<file path="config.mk">
export PLATFORM = ihp-sg13g2
export DESIGN_NAME = pcileech_sys_ctl_flat
export DESIGN_NICKNAME = d
export VERILOG_FILES = /design/src/rtl/pcileech_sys_ctl_if.sv /design/src/rtl/pcileech_sys_ctl.sv /design/src/flat_wrapper.sv
export SDC_FILE = /design/constraint.sdc
export NUM_CORES = 1
export LEC_CHECK = 0
export BUFFER_PORTS_ARGS = -buffer_cell sg13g2_buf_2
export CAP_MARGIN = 20
export CELL_PAD_IN_SITES_DETAIL_PLACEMENT = 0
export CELL_PAD_IN_SITES_GLOBAL_PLACEMENT = 1
export CORE_AREA = 30 30 210 213
export DETAILED_ROUTE_END_ITERATION = 6
export DIE_AREA = 0 0 240 243
export GPL_ROUTABILITY_DRIVEN = 0
export PLACE_DENSITY_LB_ADDON = 0.05
export SETUP_SLACK_MARGIN = 0.5
export SLEW_MARGIN = 20
export SYNTH_ARGS = -nofsm -noshare
export SYNTH_HDL_FRONTEND = slang
export SYNTH_SLANG_ARGS = --single-unit
export TNS_END_PERCENT = 20
</file>
<file path="constraint.sdc">
create_clock -name clk -period 1.5 [get_ports clk]
set_input_delay 0.15 -clock clk [delete_from_list [all_inputs] [get_ports clk]]
set_output_delay 0.15 -clock clk [all_outputs]
set_load 0.05 [all_outputs]
</file>
<file path="src/rtl/pcileech_sys_ctl_if.sv">
// Signal bundle between the system controller and the top level: raw buttons and
// activity levels in, sequenced resets, LED controls, tick counter and state out.
interface pcileech_sys_ctl_if;
  logic        btn_north_raw;
  logic        btn_south_raw;
  logic        act_com;
  logic        act_pcie;
  logic        rst_sys;
  logic        ft601_rst_n;
  logic        btn_invert;
  logic [63:0] tickcount64;
  logic [2:0]  gpio_led;
  logic [1:0]  dbg_state;

  // All signals are plain levels sampled on clk; there is no valid/ready handshake.
  modport master (
    output btn_north_raw, btn_south_raw, act_com, act_pcie,
    input  rst_sys, ft601_rst_n, btn_invert, tickcount64, gpio_led, dbg_state
  );

  modport slave (
    input  btn_north_raw, btn_south_raw, act_com, act_pcie,
    output rst_sys, ft601_rst_n, btn_invert, tickcount64, gpio_led, dbg_state
  );
endinterface

</file>
<file path="src/rtl/pcileech_sys_ctl.sv">
// Reset sequencer and front-panel controller (debounced buttons, tick counter, LEDs).
// Define PCILEECH_SYS_CTL_LED_STRETCH_EN to build the LED minimum on-time counters.
module pcileech_sys_ctl #(
  parameter int unsigned POR_CYCLES          = 64,
  parameter int unsigned FT601_SETTLE_CYCLES = 32,
  parameter int unsigned DEBOUNCE_CYCLES     = 1000000,
  parameter int unsigned LED_STRETCH_CYCLES  = 5000000,
  parameter int unsigned HEARTBEAT_BIT       = 26
) (
  input  logic               clk,
  input  logic               rst,
  pcileech_sys_ctl_if.slave  bus
);

  localparam int unsigned SEQ_MAX = (POR_CYCLES > FT601_SETTLE_CYCLES) ? POR_CYCLES
                                                                       : FT601_SETTLE_CYCLES;
  localparam int unsigned SEQ_W   = $clog2(SEQ_MAX + 1);
  localparam int unsigned DB_W    = $clog2(DEBOUNCE_CYCLES + 1);

  typedef enum logic [1:0] {
    S_POR    = 2'd0,
    S_SETTLE = 2'd1,
    S_RUN    = 2'd2,
    S_HOLD   = 2'd3
  } state_t;

  state_t            state, state_n;
  logic [SEQ_W-1:0]  seq_cnt, seq_cnt_n;
  logic              rst_sys_q;
  logic              ft601_rst_n_q;
  logic [63:0]       tick_q;
  logic [2:0]        led_q;

  // Bit 0 is the north (reset) button, bit 1 the south (invert) button.
  logic [1:0]        sync1, sync2, db;
  logic [DB_W-1:0]   db_cnt [2];

  logic              str_com, str_pcie;

  always_ff @(posedge clk) begin
    if (rst) begin
      sync1 <= '0;
      sync2 <= '0;
      db    <= '0;
      for (int i = 0; i < 2; i++) db_cnt[i] <= '0;
    end else begin
      sync1 <= {bus.btn_south_raw, bus.btn_north_raw};
      sync2 <= sync1;
      for (int i = 0; i < 2; i++) begin
        if (sync2[i] == db[i]) begin
          db_cnt[i] <= '0;
        end else if (db_cnt[i] == DB_W'(DEBOUNCE_CYCLES - 1)) begin
          db[i]     <= sync2[i];
          db_cnt[i] <= '0;
        end else begin
          db_cnt[i] <= db_cnt[i] + 1'b1;
        end
      end
    end
  end

  // A held north button overrides any sequence step, including a same-cycle expiry.
  always_comb begin
    state_n   = state;
    seq_cnt_n = seq_cnt;
    if (db[0]) begin
      state_n   = S_HOLD;
      seq_cnt_n = '0;
    end else begin
      case (state)
        S_POR: begin
          if (seq_cnt == SEQ_W'(POR_CYCLES - 1)) begin
            state_n   = S_SETTLE;
            seq_cnt_n = '0;
          end else begin
            seq_cnt_n = seq_cnt + 1'b1;
          end
        end
        S_SETTLE: begin
          if (seq_cnt == SEQ_W'(FT601_SETTLE_CYCLES - 1)) begin
            state_n   = S_RUN;
            seq_cnt_n = '0;
          end else begin
            seq_cnt_n = seq_cnt + 1'b1;
          end
        end
        S_RUN: begin
          seq_cnt_n = '0;
        end
        S_HOLD: begin
          state_n   = S_POR;
          seq_cnt_n = '0;
        end
        default: begin
          state_n   = S_POR;
          seq_cnt_n = '0;
        end
      endcase
    end
  end

  // Outputs are decoded from the next state so they move on the transition edge.
  always_ff @(posedge clk) begin
    if (rst) begin
      state         <= S_POR;
      seq_cnt       <= '0;
      rst_sys_q     <= 1'b1;
      ft601_rst_n_q <= 1'b0;
    end else begin
      state         <= state_n;
      seq_cnt       <= seq_cnt_n;
      rst_sys_q     <= (state_n != S_RUN);
      ft601_rst_n_q <= (state_n == S_SETTLE) || (state_n == S_RUN);
    end
  end

  always_ff @(posedge clk) begin
    if (rst) tick_q <= '0;
    else     tick_q <= tick_q + 64'd1;
  end

`ifdef PCILEECH_SYS_CTL_LED_STRETCH_EN
  localparam int unsigned ST_W = $clog2(LED_STRETCH_CYCLES + 1);

  logic [ST_W-1:0] str_cnt [2];
  logic [1:0]      act;

  assign act = {bus.act_pcie, bus.act_com};

  always_ff @(posedge clk) begin
    for (int i = 0; i < 2; i++) begin
      if (rst || rst_sys_q) begin
        str_cnt[i] <= '0;
      end else if (act[i]) begin
        str_cnt[i] <= ST_W'(LED_STRETCH_CYCLES);
      end else if (str_cnt[i] != '0) begin
        str_cnt[i] <= str_cnt[i] - 1'b1;
      end
    end
  end

  assign str_com  = (str_cnt[0] != '0);
  assign str_pcie = (str_cnt[1] != '0);
`else
  assign str_com  = bus.act_com;
  assign str_pcie = bus.act_pcie;
`endif

  // LEDs are active-low; reset leaves them all dark.
  always_ff @(posedge clk) begin
    if (rst) begin
      led_q <= 3'b111;
    end else begin
      led_q <= {~str_pcie, ~(str_com ^ db[1]), tick_q[HEARTBEAT_BIT] ^ db[1] ^ db[0]};
    end
  end

  assign bus.rst_sys     = rst_sys_q;
  assign bus.ft601_rst_n = ft601_rst_n_q;
  assign bus.btn_invert  = db[1];
  assign bus.tickcount64 = tick_q;
  assign bus.gpio_led    = led_q;
  assign bus.dbg_state   = state;

endmodule

</file>
<file path="src/flat_wrapper.sv">
// flat-port wrapper written by rule: the top's interface ports become plain ports
module pcileech_sys_ctl_flat 
#(
  parameter int unsigned POR_CYCLES          = 64,
  parameter int unsigned FT601_SETTLE_CYCLES = 32,
  parameter int unsigned DEBOUNCE_CYCLES     = 1000000,
  parameter int unsigned LED_STRETCH_CYCLES  = 5000000,
  parameter int unsigned HEARTBEAT_BIT       = 26
)
  (clk, rst, bus_btn_north_raw, bus_btn_south_raw, bus_act_com, bus_act_pcie, bus_rst_sys, bus_ft601_rst_n, bus_btn_invert, bus_tickcount64, bus_gpio_led, bus_dbg_state);
  pcileech_sys_ctl_if bus_i ();
  input  logic clk;
  input  logic rst;
  input wire logic [$bits(bus_i.btn_north_raw)-1:0] bus_btn_north_raw;
  input wire logic [$bits(bus_i.btn_south_raw)-1:0] bus_btn_south_raw;
  input wire logic [$bits(bus_i.act_com)-1:0] bus_act_com;
  input wire logic [$bits(bus_i.act_pcie)-1:0] bus_act_pcie;
  output wire logic [$bits(bus_i.rst_sys)-1:0] bus_rst_sys;
  output wire logic [$bits(bus_i.ft601_rst_n)-1:0] bus_ft601_rst_n;
  output wire logic [$bits(bus_i.btn_invert)-1:0] bus_btn_invert;
  output wire logic [$bits(bus_i.tickcount64)-1:0] bus_tickcount64;
  output wire logic [$bits(bus_i.gpio_led)-1:0] bus_gpio_led;
  output wire logic [$bits(bus_i.dbg_state)-1:0] bus_dbg_state;
  assign bus_i.btn_north_raw = bus_btn_north_raw;
  assign bus_i.btn_south_raw = bus_btn_south_raw;
  assign bus_i.act_com = bus_act_com;
  assign bus_i.act_pcie = bus_act_pcie;
  assign bus_rst_sys = bus_i.rst_sys;
  assign bus_ft601_rst_n = bus_i.ft601_rst_n;
  assign bus_btn_invert = bus_i.btn_invert;
  assign bus_tickcount64 = bus_i.tickcount64;
  assign bus_gpio_led = bus_i.gpio_led;
  assign bus_dbg_state = bus_i.dbg_state;
  pcileech_sys_ctl #(.POR_CYCLES(POR_CYCLES), .FT601_SETTLE_CYCLES(FT601_SETTLE_CYCLES), .DEBOUNCE_CYCLES(DEBOUNCE_CYCLES), .LED_STRETCH_CYCLES(LED_STRETCH_CYCLES), .HEARTBEAT_BIT(HEARTBEAT_BIT)) u_core (.clk(clk), .rst(rst), .bus(bus_i));
endmodule
</file>
# Word level (Yosys, flattened, before mapping)
# Memories as Yosys holds them, arrays and structs flattened.
# Index checks and enable logic that the tools add are counted.
word_totals:
  memories: 1
  out_inout_bits: 72
  wordCells: 83
  ram_bits: 40
  ff_bits: 84
  input_bits: 6
classes:
  muxes: 37
  n_eq_ne: 12
  n_reduce_logical: 6
  addsub: 4
  bitwise: 13
memory_table:
  columns: ["name", "depth", "word_bits", "read_ports", "rd_ports_with_merged_regs", "wr", "line", "rtl"]
  rows:
  - ["u_core.db_cnt", 2, 20, 2, 0, 2, "pcileech_sys_ctl.sv:36", "logic [DB_W-1:0] db_cnt [2];"]
op_table:
  columns: ["operator", "n"]
  rows:
  - ["$mux W20", 6]
  - ["$add A64 B1 Y64 const B", 1]
  - ["$add A20 B1 Y20 const B", 2]
  - ["$eq A20 B20 Y1 const B", 2]
  - ["$mux W1", 24]
  - ["$pmux W7 S3", 1]
  - ["$mux W7", 2]
  - ["$add A7 B1 Y7 const B", 1]
  - ["$eq A7 B5 Y1 const B", 1]
  - ["$eq A7 B6 Y1 const B", 1]
  - ["$eq A2 B2 Y1 const B", 3]
  - ["$mux W2", 3]
  - ["$or A1 B1 Y1", 6]
  - ["$pmux W2 S3", 1]
  - ["$eq A2 B1 Y1 const B", 2]
  - ["$not A1 Y1", 4]
  - ["$reduce_and A2 Y1", 2]
  - ["$reduce_or A2 Y1", 2]
  - ["$xor A1 B1 Y1", 3]
  - ["$eq A1 B1 Y1", 2]
  - ["$logic_not A2 Y1", 1]
  - ["$ne A2 B2 Y1 const B", 1]
  - ["$logic_or A1 B1 Y1", 1]

# Longest topological paths before layout
# Gate-level depths: netlist of the first run.
logic_depth:
  ltp_word: 7
  mapped_depth: 9
  ltp_nobuf: 5

# Least setup slack after synthesis of the first run
# No wires, ideal clock.
synth_timing:
  path_kind: "register to register"
  from: "reg u_core.tick_q[0], in the netlist u_core.bus.tickcount64[0]"
  to: "reg u_core.tick_q[63], in the netlist u_core.bus.tickcount64[63]"
  stages_incl_launch_ff: 9
  setup_ns: 0.122
  path_slack_ns: -0.051
  path_buffers: 3
  synth_period_minus_slack_ns: 1.551
  arrival_time_ns: 1.430
  t_required_ns: 1.378
  cell_sequence: "dfrbpq_1 > buf_8 > nand4_1 > buf_2 > nor4_2 > nand4_1 > buf_4 > nor3_1 > mux2_1"
synth_between:
  elab_chain_cells: 1
synth_rtl:
  columns: ["element", "line", "rtl"]
  rows:
  - ["start, declared", "pcileech_sys_ctl.sv:31", "logic [63:0] tick_q;"]
  - ["start signal, assigned", "pcileech_sys_ctl.sv:119", "else tick_q <= tick_q + 64'd1;"]
  - ["$add A64 B1 Y64", "pcileech_sys_ctl.sv:119", null]
# No other way between the ends.
# A chain may end at the register's enable or synchronous reset.

# Worst setup path after layout of the first run
layout_timing:
  from: "reg u_core.tick_q[31], in the netlist u_core.bus.tickcount64[31]"
  to: "reg u_core.tick_q[48], in the netlist u_core.bus.tickcount64[48]"
# The elaborated chain is that of the path after synthesis.

==> results of run 1 <==
## how the worst max path moves through the flow
| stage | slack, ns | endpoint | cells after the start | from |
|---|---|---|---|---|
| after floorplan | 0.13 | u_core.bus.tickcount64[26]$_SDFF_PP0_ | 8 | u_core.bus.tickcount64[0]$_SDFF_PP0_ |
| after global routing | -0.01 | u_core.bus.tickcount64[58]$_SDFF_PP0_ | 9 | u_core.bus.tickcount64[7]$_SDFF_PP0_ |
| after global placement | 0.02 | u_core.bus.tickcount64[48]$_SDFF_PP0_ | 8 | u_core.bus.tickcount64[7]$_SDFF_PP0_ |
| after detailed placement | -0.04 | u_core.bus.tickcount64[48]$_SDFF_PP0_ | 8 | u_core.bus.tickcount64[7]$_SDFF_PP0_ |
| final | 0.11 | u_core.bus.tickcount64[48]$_SDFF_PP0_ | 8 | u_core.bus.tickcount64[31]$_SDFF_PP0_ |
| after CTS | 0.08 | u_core.bus.tickcount64[59]$_SDFF_PP0_ | 10 | u_core.bus.tickcount64[0]$_SDFF_PP0_ |
## metrics by stage
stage          util (%)  TNS [ns]  hold WS (ns)
6_report           47.3         0         0.270
5_1_grt            47.3   -0.0342         0.272
4_1_cts            46.0         0         0.273
3_5_place_dp       39.7    -0.116         0.266
3_3_place_gp       39.7         0         0.266
2_1_floorplan         -         0         0.223
## critical path, stage by stage, from the launching register on
cell	delay [ns]
dfrbpq_2	0.21
nand4_1	0.11
buf_2	0.12
nor4_1	0.19
nand4_1	0.20
buf_4	0.14
buf_8	0.08
or3_1	0.14
a21oi_2	0.07
## flip-flops by register name, indices dropped and copies added, names as in the netlist
name                    count
u_core.bus.rst_sys          1
u_core.bus.gpio_led         3
u_core.seq_cnt              7
u_core.db_cnt              40
u_core.bus.ft601_rst_n      1
u_core.sync2                2
u_core.bus.dbg_state        2
u_core.db                   2
u_core.sync1                2
u_core.bus.tickcount64     64
## logic make-up after synthesis
| group | after synthesis |
|---|---|
| compound gates | 68 |
| xor+xnor | 78 |
| buf+inv | 57 |
| flops | 124 |
| mux | 3 |
| other cells | 1 |
| simple gates | 295 |
## synth_stat cells, types with 5 or more instances
| library cell | n |
|---|---|
| and3_1 | 5 |
| nor4_1 | 8 |
| buf_4 | 7 |
| nand3_1 | 37 |
| and2_1 | 6 |
| buf_1 | 19 |
| nor2_1 | 90 |
| nand2_1 | 30 |
| and4_1 | 11 |
| nand2b_1 | 9 |
| xor2_1 | 51 |
| nand4_1 | 37 |
| nor2b_1 | 9 |
| inv_1 | 22 |
| xnor2_1 | 27 |
| a21oi_1 | 36 |
| dfrbpq_1 | 124 |
| nor3_1 | 6 |
| o21ai_1 | 31 |
| buf_2 | 7 |
| nand3b_1 | 5 |
| or3_1 | 31 |
## power groups by stage
| stage | Clock, uW | Sequential, uW | Combinational [uW] |
|---|---|---|---|
| after floorplan | 0 | 4570 | 77.9 |
| after CTS | 4560 | 4510 | 143 |
| after detailed placement | 0 | 4550 | 124 |
| after global routing | 4750 | 4520 | 170 |
| after global placement | 0 | 4550 | 123 |
| final | 4480 | 4520 | 150 |
## area by class of cell
cell class / instances / area [um^2]
Clock buffer: 55 / 1550
Timing Repair Buffer: 195 / 1930
Sequential cell: 124 / 6150
Tie cell: 124 / 900
Inverter: 22 / 120
Multi-Input combinational cell: 444 / 4730
Fill cell: 1987 / 17200
Clock inverter: 4 / 21.8
## per-layer routing
metal,global-route usage (%),vias up,wire length (um)
Metal2,13.2,2231,13000
Metal3,7.78,34,9240
Metal5,0,-,0
Metal1,-,2814,-
Metal4,0,0,92
## layout by cell type (no fill, tap or decap), types with 10 or more instances in the layout
cell type	instances
tiehi	124
o21ai_1	31
nand4_1	37
buf_2	93
buf_1	81
dfrbpq_2	43
xnor2_1	27
nor2_1	88
nand2_1	30
or3_1	31
inv_1	26
nand3_1	37
a21oi_2	10
a21oi_1	26
xor2_1	51
buf_8	48
dfrbpq_1	81
buf_16	16
## timing repair
| item | CTS | global route |
|---|---|---|
| gates resized for setup | 26 | 57 |
| pin swaps | 24 | 40 |
| setup buffers | 27 | 23 |
| hold buffers | 7 | 0 |
| endpoints found under the setup margin | 101 | 115 |
| endpoints found under the hold margin | 6 | 0 |
==> impl_results.md, run 1 <==
* Area of placed instances at 12900 um^2
* Top Ports at 78
* Largest area contributor in the netlist: dfrbpq_1
* Layout Cell Area excl Fill at 15400 um^2
* I/O Buffers at 77
* DRT Wirelength at 22.3 mm
* Area contributors post-synth: dfrbpq_1 54%, xor2_1 6.6%, nor2_1 5.9%
* Max_cap viols at 0
* Hold Path End: u_core.sync2[0]$_SDFF_PP0_
* Max-fanout violation count at 1
* Die Y at 243 um
* CTS tree: done
* PD cells at between 500 and 600 nW/um^2
* Yosys synthesis warning count at 1
* Hold path cells at 1
* CTS H-tree depth at 5
* Top cell type's share of synthesized area at 54.5%
* CP Data Required Time at roughly 1.7 ns
* Setup crit end kind: flip-flop
* Seq pwr share at 49.4%
* CTS Buffer Depth at 3
* Min-delay worst type: flip-flop to flip-flop
* CTS clk-pin slew, worst paths at 0.02 ns
* First-pass GRT wire length at 34.2 mm
* Clk sinks at about 120
* Flops & latches, synth at 124
* DRC marker count from the first detailed-route iteration at 204
* Initial antenna violation count at 0
* IR drop worst, VDD at 8.24 mV
* Switching share of power at 15.1%
* Fmax at roughly 700 MHz
* Clk network pwr share at 49.0%
* RR Startpoint: u_core.bus.tickcount64[31]$_SDFF_PP0_
* Worst skew pair latency at 0.37 ns
* Lkg Pwr at 1.15 uW
* Vias at 5079
* DRC at 0
* Row count at 48
* XOR/XNOR Fraction of Synth Area at 10.1%
* Simple-gate share of the synthesized area at 25.1%
* Final period utilization at 92.8%
* Final hold vios at 0
* Multiplexer share of the synthesized area at 0.488%
* Syn Area/Cell at 17.8 um^2
* Antenna cells at 0
* Layout Skew at 0.00519 ns
* Largest net degree at the start of global routing at 17
* CP Max Fanout at 7
* Routed WL per cell at 23.1 um
* Pint at 7760 uW
* Logic pwr share at 1.6%
* Tap cells at 0
* Remaining Overflow, GRT at 0
* Largest family of logic cells by synthesized area: simple AND/OR/NAND/NOR gates
* Share of layout cells above drive strength 1 at 23.8%
* Fin. max-slew vios at 0
* Placed cell count at 852
* Kind of critical path: flip-flop to flip-flop
* Vias in the first global route at 5207
* Syn Std Cell Area at 11200 um^2
* Reg2Reg Setup Slack at around 0.11 ns
* Layout Cells excl Fill at 968
* Slew @ Worst Pin at between 0.3 and 0.4 ns
* Placeable Area at 32600 um^2
* CTS buffer count at between 40 and 50
* Worst Hold Launch: u_core.sync1[0]$_SDFF_PP0_
* Cell variety after synth at 30
* Worst slack at placement at -0.0434 ns
* Register area share after synthesis at 54.5%
* CTS root buf: buf_8
* Area Growth Syn to Fin at 38.0%
* TritonRoute pass-1 iters at 4
* R2R depth at 8
* Crit path setup slack, layout at 0.108 ns
* Fin nets at 966
* Antenna Nets Post-Route at 0
* Status: finished with violations
* Post-detail-place hpwl at 16.4 mm
* Startpoint Class: flip-flop
* Ys flop type: dfrbpq_1
* Post-synthesis compound-gate area fraction at 5.55%
* Slew HR at 87.6%
* RSZ-0062 raised after global routing: yes
* Initial Util at 34.2%
* Die area at 58300 um^2
* Failing checks: max-fanout violations
* Routed vias/inst at 5.25
* Tot Pwr at 9140 uW
* RR Endpoint: u_core.bus.tickcount64[48]$_SDFF_PP0_
* Die X at between 200 and 250 um
* Minimum clock period at around 1.4 ns
* Total track usage at 5.08%
* Switch Pwr at 1380 uW
* Final setup violation count at 0
* Cells after Synth at 626
* WP data arrival at 1.63 ns
(Power assumes the default switching activity.)
==> inputs of run 2 (changes only) <==
- CELL_PAD_IN_SITES_DETAIL_PLACEMENT: 0 -> unset
- CELL_PAD_IN_SITES_GLOBAL_PLACEMENT: 1 -> unset
==> run 2 against run 1 <==
The run still ends with max-fanout violations unresolved. Clock-buffer cell count decreased by 3. First-iteration DRC count increased by 17%. Critical endpoint is now u_core.bus.tickcount64[39]$_SDFF_PP0_. Die area unchanged. Fmax decreased by 4.0%. Via count decreased by 2.3%. Hold slack got worse by 0.21 ns. Total power decreased by 0.47%. Global-route usage decreased by 0.17 points. Sequential share of layout area increased by 0.94 points. Wire length decreased by 3.3%. Combinational power decreased by 7%. Critical path depth decreased by 1.
==> impl_results.md, run 2 (synthesized netlist as in run 1, its figures left out) <==
* Metal3 wire length at between 8 and 9 mm
* Placed cell count at 852
* Routed WL per cell at 23.0 um
* Layout Cells excl Fill at 940
* Critical path's slowest cell: nor4_2
* Crit path setup slack, layout at 0.0502 ns
* Leading cell types in the layout, fill and taps excluded: 124 x tiehi, 96 x dfrbpq_1, 91 x buf_2, 89 x nor2_1, 66 x buf_1
* Initial Util at 34.2%
* Area of placed instances at 13000 um^2
* Max-fanout violation count at 1
* Buf+Inv Stages, Crit Path at 2
* RSZ-0062 raised after global routing: yes
* Area Growth Syn to Fin at 34.3%
* CTS Buffer Depth at 3
* Critical path depth in cells at 7
* Lkg Pwr at 1.17 uW
* Hold path cells at 3
* IR drop worst, VDD at ~11 mV
* FILL cells at 1972
* CTS clk-pin slew, worst paths at around 0.020 ns
* Most common cell after layout, fill and taps aside: tiehi
* Fmax at 690 MHz
* WL Metal2 at 12.6 mm
* Minimum clock period at 1.45 ns
* Remaining Overflow, GRT at 0
* Failing checks: max-fanout violations
* Total track usage at 4.91%
* First-pass GRT wire length at 33.2 mm
* Startpoint Class: flip-flop
* Max reg flops at 64
* Metal4 WL at 166 um
* Layout Cell Area excl Fill at 15000 um^2
* CTS H-tree depth at 5
* Fin. max-slew vios at 0
* Vias at 4963
* Uppermost layer routed: Metal4
* DRC marker count from the first detailed-route iteration at about 240
* Largest stage delay, worst path at about 0.25 ns
* Share of layout cells above drive strength 1 at between 20% and 30%
* Worst skew pair latency at 0.37 ns
* Routed vias/inst at 5.28
* Top Ports at 78
* R2R depth at 7
* Clk sinks at 124
* Layout Skew at around 0.0039 ns
* DRT Wirelength at 21.6 mm
* Fin nets at between 900 and 1k
* Die Y at approximately 240 um
* Antenna Nets Post-Route at 0
* Setup crit end kind: flip-flop
* WP data arrival at 1.69 ns
* CP Max Fanout at 8
* CTS tree: done
* I/O Buffers at 77
* Placeable Area at 32600 um^2
* PD cells at 608 nW/um^2
* CP Data Required Time at about 1.7 ns
* Status: finished with violations
* CP delay by family, top: simple AND/OR/NAND/NOR gates
* Initial antenna violation count at 0
* Max_cap viols at 0
* Final period utilization at 96.7%
* Cell mode on critical path: nand4_1
* TritonRoute pass-1 iters at 4
* Cell Chain, Critical Path: nand4_1 > nor4_2 > buf_8 > nand4_1 > buf_2 > or3_1 > a21oi_2
* Slew @ Worst Pin at 0.255 ns
* Final hold vios at 0
* CTS root buf: buf_8
* Kind of critical path: flip-flop to flip-flop
* Post-detail-place hpwl at 16.2 mm
* Final setup violation count at 0
* Antenna cells at 0
* Largest net degree at the start of global routing at 17
* Die area at 58300 um^2
* CTS buffer count at 49
* Total Negative Setup Slacks at 0 ns
* Die X at ~240 um
* Tot Pwr at 9100 uW
* DRC at 0
* Worst slack at placement at -0.0301 ns
* Vias in the first global route at 5145
* Slew HR at 89.8%
* Min-delay worst type: input pin to flip-flop
* Tap cells at 0
* Row count at 48
[run 2: changes by cell type in the layout (fill, tap and decap cells not counted), moves of 9 or more]
cell,change
buf_8,-9
buf_1,-15
dfrbpq_2,-15
dfrbpq_1,+15
[run 2: cell type report]
type	instances	area, um^2	share of cell area, %
clock buffers	52	1530	10.2
clock inverters	4	21.8	0.145
inverters	22	120	0.800
multi-input cells	444	4680	31.2
flip-flops and latches	124	6130	40.9
tie cells	124	900	6.01
repair buffers	170	1610	10.7
[run 2: worst paths after layout]
path,startpoint,end,slack [ns]
min,rst,u_core.bus.rst_sys$_SDFF_PP1_,0.06
min reg2reg,u_core.sync1[1]$_SDFF_PP0_,u_core.sync2[1]$_SDFF_PP0_,0.25
max,u_core.bus.tickcount64[7]$_SDFF_PP0_,u_core.bus.tickcount64[39]$_SDFF_PP0_,0.05
max reg2reg,u_core.bus.tickcount64[7]$_SDFF_PP0_,u_core.bus.tickcount64[39]$_SDFF_PP0_,0.05
[run 2: through the flow]
stage          utilization, %  hold slack (ns)
3_3_place_gp             39.8            0.251
4_1_cts                  45.2           0.0618
3_5_place_dp             39.8            0.251
6_report                 46.0           0.0568
2_1_floorplan               -            0.223
5_1_grt                  46.0           0.0755
[run 2: worst register-to-register path, stage delays in order (launching register included)]
cell      delay (ns)
dfrbpq_2        0.19
nand4_1         0.19
nor4_2          0.25
buf_8           0.14
nand4_1         0.15
buf_2           0.16
or3_1           0.16
a21oi_2         0.07
[run 2: power by group]
| group | switching, uW | internal, uW | total, uW |
|---|---|---|---|
| registers | 9.97 | 4500 | 4510 |
| logic | 101 | 38.6 | 140 |
| clock network | 1260 | 3190 | 4440 |
[run 2: repair_timing]
action	CTS	global route
pin swaps	10	14
gates resized for setup	14	17
hold endpoints to repair	4	0
setup endpoints to repair	102	114
setup buffers	8	20
hold buffers	4	0
[run 2: metal layers]
metal   vias up  track usage, %
Metal5        -               0
Metal4        0               0
Metal3       36            7.56
Metal2     2183            12.7
Metal1     2744               -
